### src/rtl/handshake_tx_src.sv
// rtl/handshake_tx_src.sv - four-phase request source with ack synchronizer, REQ timeout and transfer counter
`timescale 1ns/1ps
module handshake_tx_src #(
    parameter int DATA_WIDTH  = 8,
    parameter int SYNC_STAGES = 2,
    parameter int TIMEOUT     = 255
) (
    input  logic                  clk_src,
    input  logic                  rst_n,
    input  logic                  in_valid,
    input  logic [DATA_WIDTH-1:0] in_data,
    output logic                  in_ready,
    input  logic                  ack_dest,
    output logic                  req_src,
    output logic [DATA_WIDTH-1:0] data_src,
    output logic                  busy,
    output logic                  done,
    output logic                  timeout_err,
    output logic [7:0]            xfer_count
);

    localparam int SYNC_N    = (SYNC_STAGES < 2) ? 2 : SYNC_STAGES;
    localparam int CNT_W_RAW = $clog2(TIMEOUT + 1);
    localparam int CNT_W     = (CNT_W_RAW < 1) ? 1 : CNT_W_RAW;
    localparam int T_LAST    = (TIMEOUT > 0) ? TIMEOUT - 1 : 0;
    localparam logic [CNT_W-1:0] CNT_LAST = CNT_W'(T_LAST);

    typedef enum logic [1:0] {
        ST_IDLE,
        ST_REQ,
        ST_RELEASE
    } state_t;

    state_t                state_q, state_d;
    logic [SYNC_N-1:0]     ack_sync;
    logic                  ack_s;
    logic                  req_q, req_d;
    logic [DATA_WIDTH-1:0] data_q, data_d;
    logic [CNT_W-1:0]      cnt_q, cnt_d;
    logic                  ok_q, ok_d;
    logic                  done_q, done_d;
    logic                  terr_q, terr_d;
    logic [7:0]            count_q, count_d;

    // ack_dest is asynchronous; only the last stage of this chain feeds logic
    always_ff @(posedge clk_src or negedge rst_n) begin
        if (!rst_n) begin
            ack_sync <= '0;
        end else begin
            ack_sync <= {ack_sync[SYNC_N-2:0], ack_dest};
        end
    end

    assign ack_s = ack_sync[SYNC_N-1];

    always_ff @(posedge clk_src or negedge rst_n) begin
        if (!rst_n) begin
            state_q <= ST_IDLE;
            req_q   <= 1'b0;
            data_q  <= '0;
            cnt_q   <= '0;
            ok_q    <= 1'b0;
            done_q  <= 1'b0;
            terr_q  <= 1'b0;
            count_q <= 8'd0;
        end else begin
            state_q <= state_d;
            req_q   <= req_d;
            data_q  <= data_d;
            cnt_q   <= cnt_d;
            ok_q    <= ok_d;
            done_q  <= done_d;
            terr_q  <= terr_d;
            count_q <= count_d;
        end
    end

    always_comb begin
        state_d = state_q;
        req_d   = req_q;
        data_d  = data_q;
        cnt_d   = cnt_q;
        ok_d    = ok_q;
        done_d  = 1'b0;
        terr_d  = 1'b0;
        count_d = count_q;
        case (state_q)
            ST_IDLE: begin
                if (in_valid && !ack_s) begin
                    data_d  = in_data;
                    req_d   = 1'b1;
                    cnt_d   = '0;
                    ok_d    = 1'b0;
                    state_d = ST_REQ;
                end
            end
            ST_REQ: begin
                // ack is checked first so it wins over a same-cycle timeout
                if (ack_s) begin
                    req_d   = 1'b0;
                    ok_d    = 1'b1;
                    state_d = ST_RELEASE;
                end else if (TIMEOUT != 0) begin
                    if (cnt_q == CNT_LAST) begin
                        req_d   = 1'b0;
                        ok_d    = 1'b0;
                        terr_d  = 1'b1;
                        state_d = ST_RELEASE;
                    end else begin
                        cnt_d = cnt_q + 1'b1;
                    end
                end
            end
            ST_RELEASE: begin
                if (!ack_s) begin
                    state_d = ST_IDLE;
                    if (ok_q) begin
                        done_d  = 1'b1;
                        count_d = count_q + 8'd1;
                    end
                end
            end
            default: state_d = ST_IDLE;
        endcase
    end

    assign in_ready    = (state_q == ST_IDLE) && !ack_s;
    assign busy        = (state_q != ST_IDLE);
    assign req_src     = req_q;
    assign data_src    = data_q;
    assign done        = done_q;
    assign timeout_err = terr_q;
    assign xfer_count  = count_q;

endmodule

### config.mk
export PLATFORM = ihp-sg13g2
export DESIGN_NAME = handshake_tx_src
export DESIGN_NICKNAME = d
export VERILOG_FILES = /design/src/rtl/handshake_tx_src.sv
export SDC_FILE = /design/constraint.sdc
export NUM_CORES = 1
export LEC_CHECK = 0
export BUFFER_PORTS_ARGS = -buffer_cell sg13g2_buf_2
export CAP_MARGIN = 40
export CORE_MARGIN = 20
export CORE_UTILIZATION = 35
export CTS_BUF_LIST = sg13g2_buf_16
export DETAILED_ROUTE_END_ITERATION = 8
export PLACE_DENSITY_LB_ADDON = 0.2
export SYNTH_ARGS = -nofsm -noshare
export SYNTH_HDL_FRONTEND = slang
export SYNTH_SLANG_ARGS = --single-unit
export TNS_END_PERCENT = 30
### constraint.sdc
create_clock -name clk_src -period 1.4 [get_ports clk_src]
set_input_delay 0.21 -clock clk_src [delete_from_list [all_inputs] [get_ports clk_src]]
set_output_delay 0.21 -clock clk_src [all_outputs]
set_load 0.005 [all_outputs]
# Word level (Yosys, flattened, before mapping)
# Cells that the tools add are included.
# op_classes
add_sub_neg	2
n_eq_ne	8
mux	22
n_bitwise	1
n_reduce_logical	11
# op_table
operator	n
8-bit 2-to-1 mux	3
8-bit by 1-bit adder with 8-bit output (second input constant)	2
8-bit case mux with 2 select lines	1
1-bit 2-to-1 mux	11
3-bit AND reduction	3
8-bit equality test (second input constant)	1
2-bit 2-to-1 mux	4
2-bit != test (second input constant)	4
2-bit case mux with 3 select lines	1
1-bit case mux with 2 select lines	2
4-bit AND reduction	1
2-bit nonzero test	2
3-bit != test (second input constant)	1
2-bit by 1-bit equality test with 1-bit output (second input constant)	1
2-bit equality test (second input constant)	1
1-bit logical AND	2
2-bit logical NOT	1
2-bit AND reduction	1
1-bit logical NOT	1
1-bit inverter	1
# totals
ff_bits	32
out_inout_bits	21
word_cells	53

# Longest topological paths before layout
# Gate-level depths: netlist of run 1.
# depth
depth_word	4
ltp_mapped	6
depth_no_buf	4

# Least setup slack after synthesis of run 1
# No wires, ideal clock.
# synth_path
path_type	reg-to-reg
from	register cnt_q[2]
to	register cnt_q[5]
setup_ns	0.116
arrival_time_ns	0.841
setup_slack_ns	0.444
path_stages_with_launch	6
n_path_buf	1
cell_sequence	dfrbpq_1 > and4_1 > nand4_1 > buf_4 > a221oi_1 > or3_1
# synth_between
elab_chain_cells	4
word_cells_on_any_way	7
classes_between	1 x add/sub; 2 x eq/ne; 3 x mux; 1 x reduce/logical
# synth_lines
element	line	text
start, declared	39	logic [CNT_W-1:0] cnt_q, cnt_d;
start signal, assigned	70	cnt_q <= cnt_d;
8-bit by 1-bit adder with 8-bit output	110	cnt_d = cnt_q + 1'b1;
8-bit 2-to-1 mux	104	if (cnt_q == CNT_LAST) begin
8-bit 2-to-1 mux	99	if (ack_s) begin
8-bit case mux with 2 select lines	87	case (state_q)
# Several ways; a longest one is shown, not always the timed one. The select of a mux whose other input is x is not followed.
# A chain may end at the register's enable or synchronous reset.

# Worst setup path after layout of run 1
# Ends and elaborated chain as after synthesis.

==> flow_summary.toml, run 1 <==
[drt]
routed-via-count = 1020
via_per_inst = 5.965
ant_nets = 0
drcViolationCount = 0
dr.first_iter.drc_count = 55
drtPass1Iterations = 4
wire_per_inst_um = 25.22
wl_um = 4313

[die]
die_y_um = 125.9
rows = 22
coreArea_um2 = 7105
ios = 33
taps = 0
initial_core_util = 0.3631
die_w_um = 125.9
design.die.area_um2 = 15840

[grt]
grt-ovfl-total = 0
grt_max_degree = 9
grt.total_usage = 0.04078
antenna_found_initial = 0
grt_first_pass_wirelength_um = 6912
grt_pass1_vias = 1101

[synthesis]
synth_top_area_frac = 0.6076
ys_ff_latch = 32
synth_top_cell_by_area = "dfrbpq_1"
syn-num-nets = 138
synth_flop_cell = "dfrbpq_1"
yosys-top-cells-area = "dfrbpq_1, mux2_1, xnor2_1"
synth_area_um2 = 2580
synth_cells = 126
synth_area_per_cell_um2 = 20.48
yosys_warnings = 1
synth-seq-area-share = 0.6076
ys_types = 26

[power_and_ir_drop]
cellLeakagePower_nw = 264.7
power_density_nw_per_um2 = 1038
ir_drop_uv = 6731
total_power_mw = 3.402

[clock_network]
htree_levels = 3
cts.repair.resized = 0
cts_buffers = 9
cts_tree = "built"
clk_latency_ns = 0.16
postCtsSetupRepairBufs = 0
cts_buffer_depth = 2
cts_sinks = 32
cts_root_buf = "buf_16"
ctsHoldBuffers = 0
clkTransAtPathRegs_ns = 0.02

[timing]
hold_ws_ns = 0.1425
drv_fanout = 0
finalHoldViolCount = 0
period_needed_ns = 1.251
setup_viol_count_final = 0
rsz0062_at_grt = "no"
clock_skew_ns = 0.001295
fin_ws_ns = 0.1494
tightestPinTransition_ns = 0.3583
slew_violations = 0
max_freq_mhz = 799.6
setup_tns_ns = 0
min_period_over_period = 0.8933
slew_headroom = 0.8571

[job]
max_cap_violations = 0

[setup_path]
slowest_delay_ns = 0.34
crit_path_max_fanout = 7
path_cells = "and4_1, nand4_1, a221oi_1, or3_1"
required_ns = 1.44
endpoint_kind = "register"
slowest_stage = "nand4_1"
rr_worst_depth = 4
r2r-end = "cnt_q[5]"
r2r_setup_slack_ns = 0.15
cp.arrival_ns = 1.29
start_kind = "register"
reg2reg_from = "cnt_q[2]"
critPathKind = "register to register"

[placed_design]
place_congestion = 0.5088
place_ws_ns = 0.1777
placed_cells_incl_taps = 162
dpl.hpwl_um = 3326
dpl_cell_area_um2 = 2869
port-buffer-count = 32

[cells_and_area]
area_growth_pct = 27.00
drive_gt1_frac = 0.2632
stdcell_area_um2 = 3277
diodes = 0
final_core_util = 0.4612
fin_nets = 185
layoutNonFillerInstCount = 171

[worst_hold_path]
holdPathEnd = "ack_sync[0]"
hold_class = "input port to register"
min-delay-start = "ack_dest"
holdPathStages = 1

[run_status]
status = "finished, final reports clean"
==> cells in the mapped netlist, types with 3 or more instances <==
| master | n |
|---|---|
| nor2b_1 | 4 |
| nand2_1 | 8 |
| and2_1 | 4 |
| o21ai_1 | 5 |
| a21oi_1 | 3 |
| xor2_1 | 4 |
| nor2_1 | 10 |
| mux2_1 | 9 |
| xnor2_1 | 8 |
| dfrbpq_1 | 32 |
| nor3_1 | 3 |
| inv_1 | 11 |
| and4_1 | 3 |
| nand4_1 | 7 |
==> registers in the layout (all words and copies together) (netlist names) <==
signal / cells
ack_sync: 2
data_src: 8
cnt_q: 8
done: 1
req_src: 1
xfer_count: 8
ok_q: 1
state_q: 2
timeout_err: 1
==> where the power goes <==
group,total [mW],internal (mW),switching [mW]
logic,0.468,0.271,0.197
clock network,1.24,0.931,0.314
registers,1.69,1.58,0.114
==> cells in the final DEF (no fill, tap or decap) <==
cell / count
buf_1: 7
and4_1: 3
nand4_1: 7
nand2b_1: 1
and2_1: 4
xnor2_1: 8
nor4_1: 1
a22oi_1: 1
mux2_1: 9
xor2_1: 4
buf_16: 9
nand2_1: 8
mux2_2: 1
a221oi_1: 1
nor2_1: 10
nor3_1: 3
dfrbpq_1: 32
buf_2: 34
nor2b_1: 4
inv_1: 11
nand3_1: 2
a21o_1: 1
a21oi_1: 3
nor2b_2: 1
or3_1: 1
o21ai_1: 5
==> final cells by class <==
class / count / area [µm²]
fill: 410 / 3828
sequential: 32 / 1568
multi-input combinational: 78 / 881.8
clock buffer: 9 / 408.2
timing repair buffer: 41 / 359.3
inverter: 11 / 59.88
==> cells by family (layout without fill, tap and decap cells) <==
family                    after synthesis  after routing  synth area share
muxes                                  10             10           0.07103
buffers and inverters                  16             61           0.05063
DFF                                    32             32            0.6076
xor gates and xnor gates               12             12           0.06751
and+or+nand+nor                        45             45            0.1603
AOI/OAI and AO/OA                      11             11           0.04288
==> worst max-delay path: cells and delay by family, from the launching register on <==
family | cells | cell delay, ns
AND/OR/NAND/NOR | 3 | 0.67
AO/OA/AOI/OAI | 1 | 0.24
flip-flops | 1 | 0.22
==> how the worst max path moves through the flow <==
stage,start,endpoint,slack (ns),depth (start not counted)
after floorplan,cnt_q[2],cnt_q[5],0.44,5
after global placement,in_valid,cnt_q[0],0.29,6
after detailed placement,cnt_q[2],cnt_q[5],0.18,4
after global routing,cnt_q[2],cnt_q[5],0.04,4
final,cnt_q[2],cnt_q[5],0.15,4
after CTS,cnt_q[2],cnt_q[5],0.18,4
==> layer usage <==
metal / share of wire / up-vias / wire, µm / track usage
Metal5: 0 / - / 0 / 0
Metal4: 0.011 / 0 / 46 / 0
Metal3: 0.46 / 14 / 1995 / 0.06399
Metal2: 0.53 / 465 / 2271 / 0.1042
Metal1: - / 541 / - / -
No activity file was read; power rests on OpenSTA's default activity.
==> inputs of run 2 (changes only) <==
CORE_MARGIN = default   (was 20)
CORE_UTILIZATION = 50   (was 35)
==> flow_summary.toml, run 2 (same netlist as run 1, synthesis figures left out) <==
[timing]
rsz0062_at_grt = "no"
drv_fanout = 0
max_freq_mhz = 788.9
slew_headroom = 0.8377
tightestPinTransition_ns = 0.4069
setup_viol_count_final = 0
slew_violations = 0
period_needed_ns = 1.268
min_period_over_period = 0.9055
clock_skew_ns = 0.003302
setup_tns_ns = 0
finalHoldViolCount = 0

[setup_path]
r2r_setup_slack_ns = 0.13
rr_worst_depth = 4
start_kind = "register"
endpoint_kind = "register"
crit_path_max_fanout = 8
required_ns = 1.44
worstSetupStartpoint = "cnt_q[2]"
reg2reg_from = "cnt_q[2]"
r2r-end = "cnt_q[5]"
cp.arrival_ns = 1.31
critPathKind = "register to register"
crit_end = "cnt_q[5]"

[worst_hold_path]
hold_class = "input port to register"

[die]
die_y_um = 106.8
design.die.area_um2 = 11410
coreArea_um2 = 4866
die_w_um = 106.8
ios = 33
initial_core_util = 0.5302
taps = 0
rows = 18

[placed_design]
placed_cells_incl_taps = 162
dpl_cell_area_um2 = 2867
port-buffer-count = 32
dpl.hpwl_um = 3213
place_congestion = 0.5150

[cells_and_area]
drive_gt1_frac = 0.2573
stdcell_area_um2 = 3275
final_common_cell = "buf_2"
fin_nets = 185
layoutNonFillerInstCount = 171
fillers = 226
diodes = 0
area_growth_pct = 26.93
mostFrequentLayoutCells = "buf_2, dfrbpq_1, inv_1, nor2_1"

[clock_network]
clkTransAtPathRegs_ns = 0.02
clk_latency_ns = 0.16
cts_buffers = 9
postCtsSetupRepairBufs = 0
cts_root_buf = "buf_16"
htree_levels = 3
cts.repair.resized = 0
cts_buffer_depth = 2
cts_tree = "built"
cts_sinks = 32
ctsHoldBuffers = 0

[grt]
grt.total_usage = 0.05776
grt-ovfl-total = 0
antenna_found_initial = 0
grt_first_pass_wirelength_um = 6840
grt_max_degree = 9
grt_pass1_vias = 1092

[drt]
drcViolationCount = 0
wl_um = 4307
drtPass1Iterations = 4
wire_per_inst_um = 25.19
dr.first_iter.drc_count = 38
wl_metal4_um = 49
wl_metal3_um = 1999
ant_nets = 0
wl_metal2_um = 2234
via_per_inst = 5.936
routed-via-count = 1015

[job]
max_cap_violations = 0

[power_and_ir_drop]
ir_drop_uv = 7180
power_density_nw_per_um2 = 1042
cellLeakagePower_nw = 125.8

[run_status]
status = "finished, final reports clean"
-- run 2: cell count changes in the layout (fill, tap and decap cells not counted) --
cell | before | now
buf_2 | 34 | 33
buf_1 | 7 | 8
-- run 2: through the flow --
stage / setup slack (ns) / util / hold slack (ns) / power, mW
floorplan: 0.4435 / - / 0.1836 / 1.943
global placement: 0.2588 / 0.5891 / 0.1839 / 2.161
detailed placement: 0.1386 / 0.5891 / 0.1861 / 2.187
CTS: 0.1485 / 0.6730 / 0.1335 / 3.442
global route: 0.07179 / 0.6730 / 0.1275 / 3.545
finish: 0.1324 / 0.6730 / 0.1420 / 3.413
-- run 2: power by group --
group | internal (mW) | switching, mW
clock network | 0.931 | 0.311
logic | 0.270 | 0.204
registers | 1.58 | 0.122
total | 2.78 | 0.637
-- run 2: cell type report --
| type | instances | area [µm²] | share of cell area |
|---|---|---|---|
| Sequential cell | 32 | 1568 | 0.4787 |
| Clock buffer | 9 | 408.2 | 0.1247 |
| Timing Repair Buffer | 41 | 357.4 | 0.1091 |
| Multi-Input combinational cell | 78 | 881.8 | 0.2693 |
| Inverter | 11 | 59.88 | 0.01828 |
-- run 2: how the worst min path moves through the flow --
stage / start / to / slack [ns] / cells after the start
2_1_floorplan: ack_sync[0] / ack_sync[1] / 0.18 / 0
3_3_place_gp: ack_sync[0] / ack_sync[1] / 0.18 / 0
3_5_place_dp: ack_sync[0] / ack_sync[1] / 0.19 / 0
4_1_cts: ack_dest / ack_sync[0] / 0.13 / 1
5_1_grt: ack_dest / ack_sync[0] / 0.13 / 1
6_report: ack_dest / ack_sync[0] / 0.14 / 1
-- run 2: critical path: stages (launching register included) --
cell      delay [ns]
dfrbpq_1        0.22
and4_1          0.21
nand4_1         0.37
a221oi_1        0.24
or3_1           0.11
-- run 2: metal layers --
| layer | track usage | share of wire | up-vias |
|---|---|---|---|
| Metal5 | 0 | 0.0051 | - |
| Metal4 | 0.0008565 | 0.011 | 2 |
| Metal3 | 0.09352 | 0.46 | 10 |
| Metal2 | 0.1426 | 0.52 | 460 |
| Metal1 | - | - | 543 |
==> inputs of run 3 (changes only) <==
CORE_UTILIZATION = 30   (was 50)
==> flow_summary.toml, run 3 (same netlist as run 1, synthesis figures left out) <==
[grt]
grt_first_pass_wirelength_um = 6775
grt-ovfl-total = 0
grt_pass1_vias = 1057
antenna_found_initial = 0
grt.total_usage = 0.04082
grt_max_degree = 9

[timing]
slew_violations = 0
drv_fanout = 0
hold_ws_ns = 0.1390
rsz0062_at_grt = "no"
period_needed_ns = 1.214
slew_headroom = 0.8716
setup_viol_count_final = 0
finalHoldViolCount = 0
fin_ws_ns = 0.1858
min_period_over_period = 0.8673
max_freq_mhz = 823.6
clock_skew_ns = 0.003527
tightestPinTransition_ns = 0.3220
setup_tns_ns = 0

[setup_path]
slowest_delay_ns = 0.31
r2r_setup_slack_ns = 0.19
crit_path_max_fanout = 7
cp.arrival_ns = 1.26
worstSetupStartpoint = "cnt_q[2]"
reg2reg_from = "cnt_q[2]"
critPathKind = "register to register"
endpoint_kind = "register"
r2r-end = "cnt_q[5]"
slowest_stage = "nand4_1"
rr_worst_depth = 4
path_cells = "and4_1, nand4_1, a221oi_1, or3_1"
required_ns = 1.45
start_kind = "register"

[clock_network]
clk_latency_ns = 0.16
cts_sinks = 32
clkTransAtPathRegs_ns = 0.02
cts.repair.resized = 0
ctsHoldBuffers = 0
cts_buffer_depth = 2
postCtsSetupRepairBufs = 0
htree_levels = 3
cts_buffers = 9
cts_tree = "built"
cts_root_buf = "buf_16"

[placed_design]
place_congestion = 0.5099
placed_cells_incl_taps = 161
dpl.hpwl_um = 3351
place_ws_ns = 0.1872
port-buffer-count = 32

[power_and_ir_drop]
cellLeakagePower_nw = 339.3
p_sw_mw = 0.6288
ir_drop_uv = 4034
p_comb_frac = 0.138
p_clk_frac = 0.364
power_density_nw_per_um2 = 1042
switching_share = 0.1847
p_seq_frac = 0.498
internal_power_mw = 2.775

[die]
taps = 0
ios = 33
initial_core_util = 0.3086
die_y_um = 127.7
coreArea_um2 = 8361
die_w_um = 127.7
design.die.area_um2 = 16320
rows = 24

[drt]
wire_per_inst_um = 25.29
ant_nets = 0
dr.first_iter.drc_count = 64
wl_um = 4300
drtPass1Iterations = 4
routed-via-count = 996
via_per_inst = 5.859
drcViolationCount = 0

[cells_and_area]
final_common_cell = "buf_2"
fin_nets = 184
mostFrequentLayoutCells = "buf_2, dfrbpq_1, inv_1, nor2_1"
drive_gt1_frac = 0.2588
layoutNonFillerInstCount = 170
area_growth_pct = 26.65
diodes = 0
final_core_util = 0.3908

[worst_hold_path]
min-delay-start = "ack_dest"
holdPathEnd = "ack_sync[0]"
holdPathStages = 1
hold_class = "input port to register"

[job]
max_cap_violations = 0

[run_status]
status = "finished, final reports clean"
-- run 3: cell types whose count changed in the layout (fill, tap and decap cells not counted), sizes merged --
cell,before,now
buf,50,49
-- run 3: critical path: cells and delay by family, from the launching register on --
kind | cells | cell delay [ns]
AND/OR/NAND/NOR | 3 | 0.64
AO/OA/AOI/OAI | 1 | 0.24
flip-flops | 1 | 0.23
-- run 3: final cells by class --
type	count	area, µm²
multi-input cells	78	881.8
fillers	521	5093
clock buffers	9	408.2
inverters	11	59.88
repair buffers	40	350.2
flip-flops and latches	32	1568
-- run 3: through the flow --
step / total power, mW / area, µm²
after floorplan: 1.943 / 2580
after global placement: 2.171 / 2859
after detailed placement: 2.183 / 2859
after CTS: 3.431 / 3268
after global routing: 3.532 / 3268
final: 3.405 / 3268
-- run 3: layer usage --
layer / track usage / wire length (µm) / vias up
Metal3: 0.06690 / 1926 / 10
Metal2: 0.09923 / 2324 / 446
Metal1: - / - / 540
Metal4: 0.0008834 / 48 / 0
Metal5: 0 / 0 / -
-- run 3: power groups by stage --
stage	registers, mW	clock network (mW)	logic (mW)
floorplan	1.68	0	0.259
global placement	1.69	0	0.478
detailed placement	1.70	0	0.481
CTS	1.70	1.25	0.482
global route	1.72	1.29	0.522
finish	1.69	1.24	0.471
-- run 3: worst max-delay path by stage --
stage / endpoint / cells past startpoint / slack, ns
CTS: cnt_q[5] / 4 / 0.18
floorplan: cnt_q[5] / 5 / 0.44
global placement: cnt_q[0] / 4 / 0.27
finish: cnt_q[5] / 4 / 0.19
detailed placement: cnt_q[5] / 4 / 0.19
global route: cnt_q[0] / 4 / 0.08
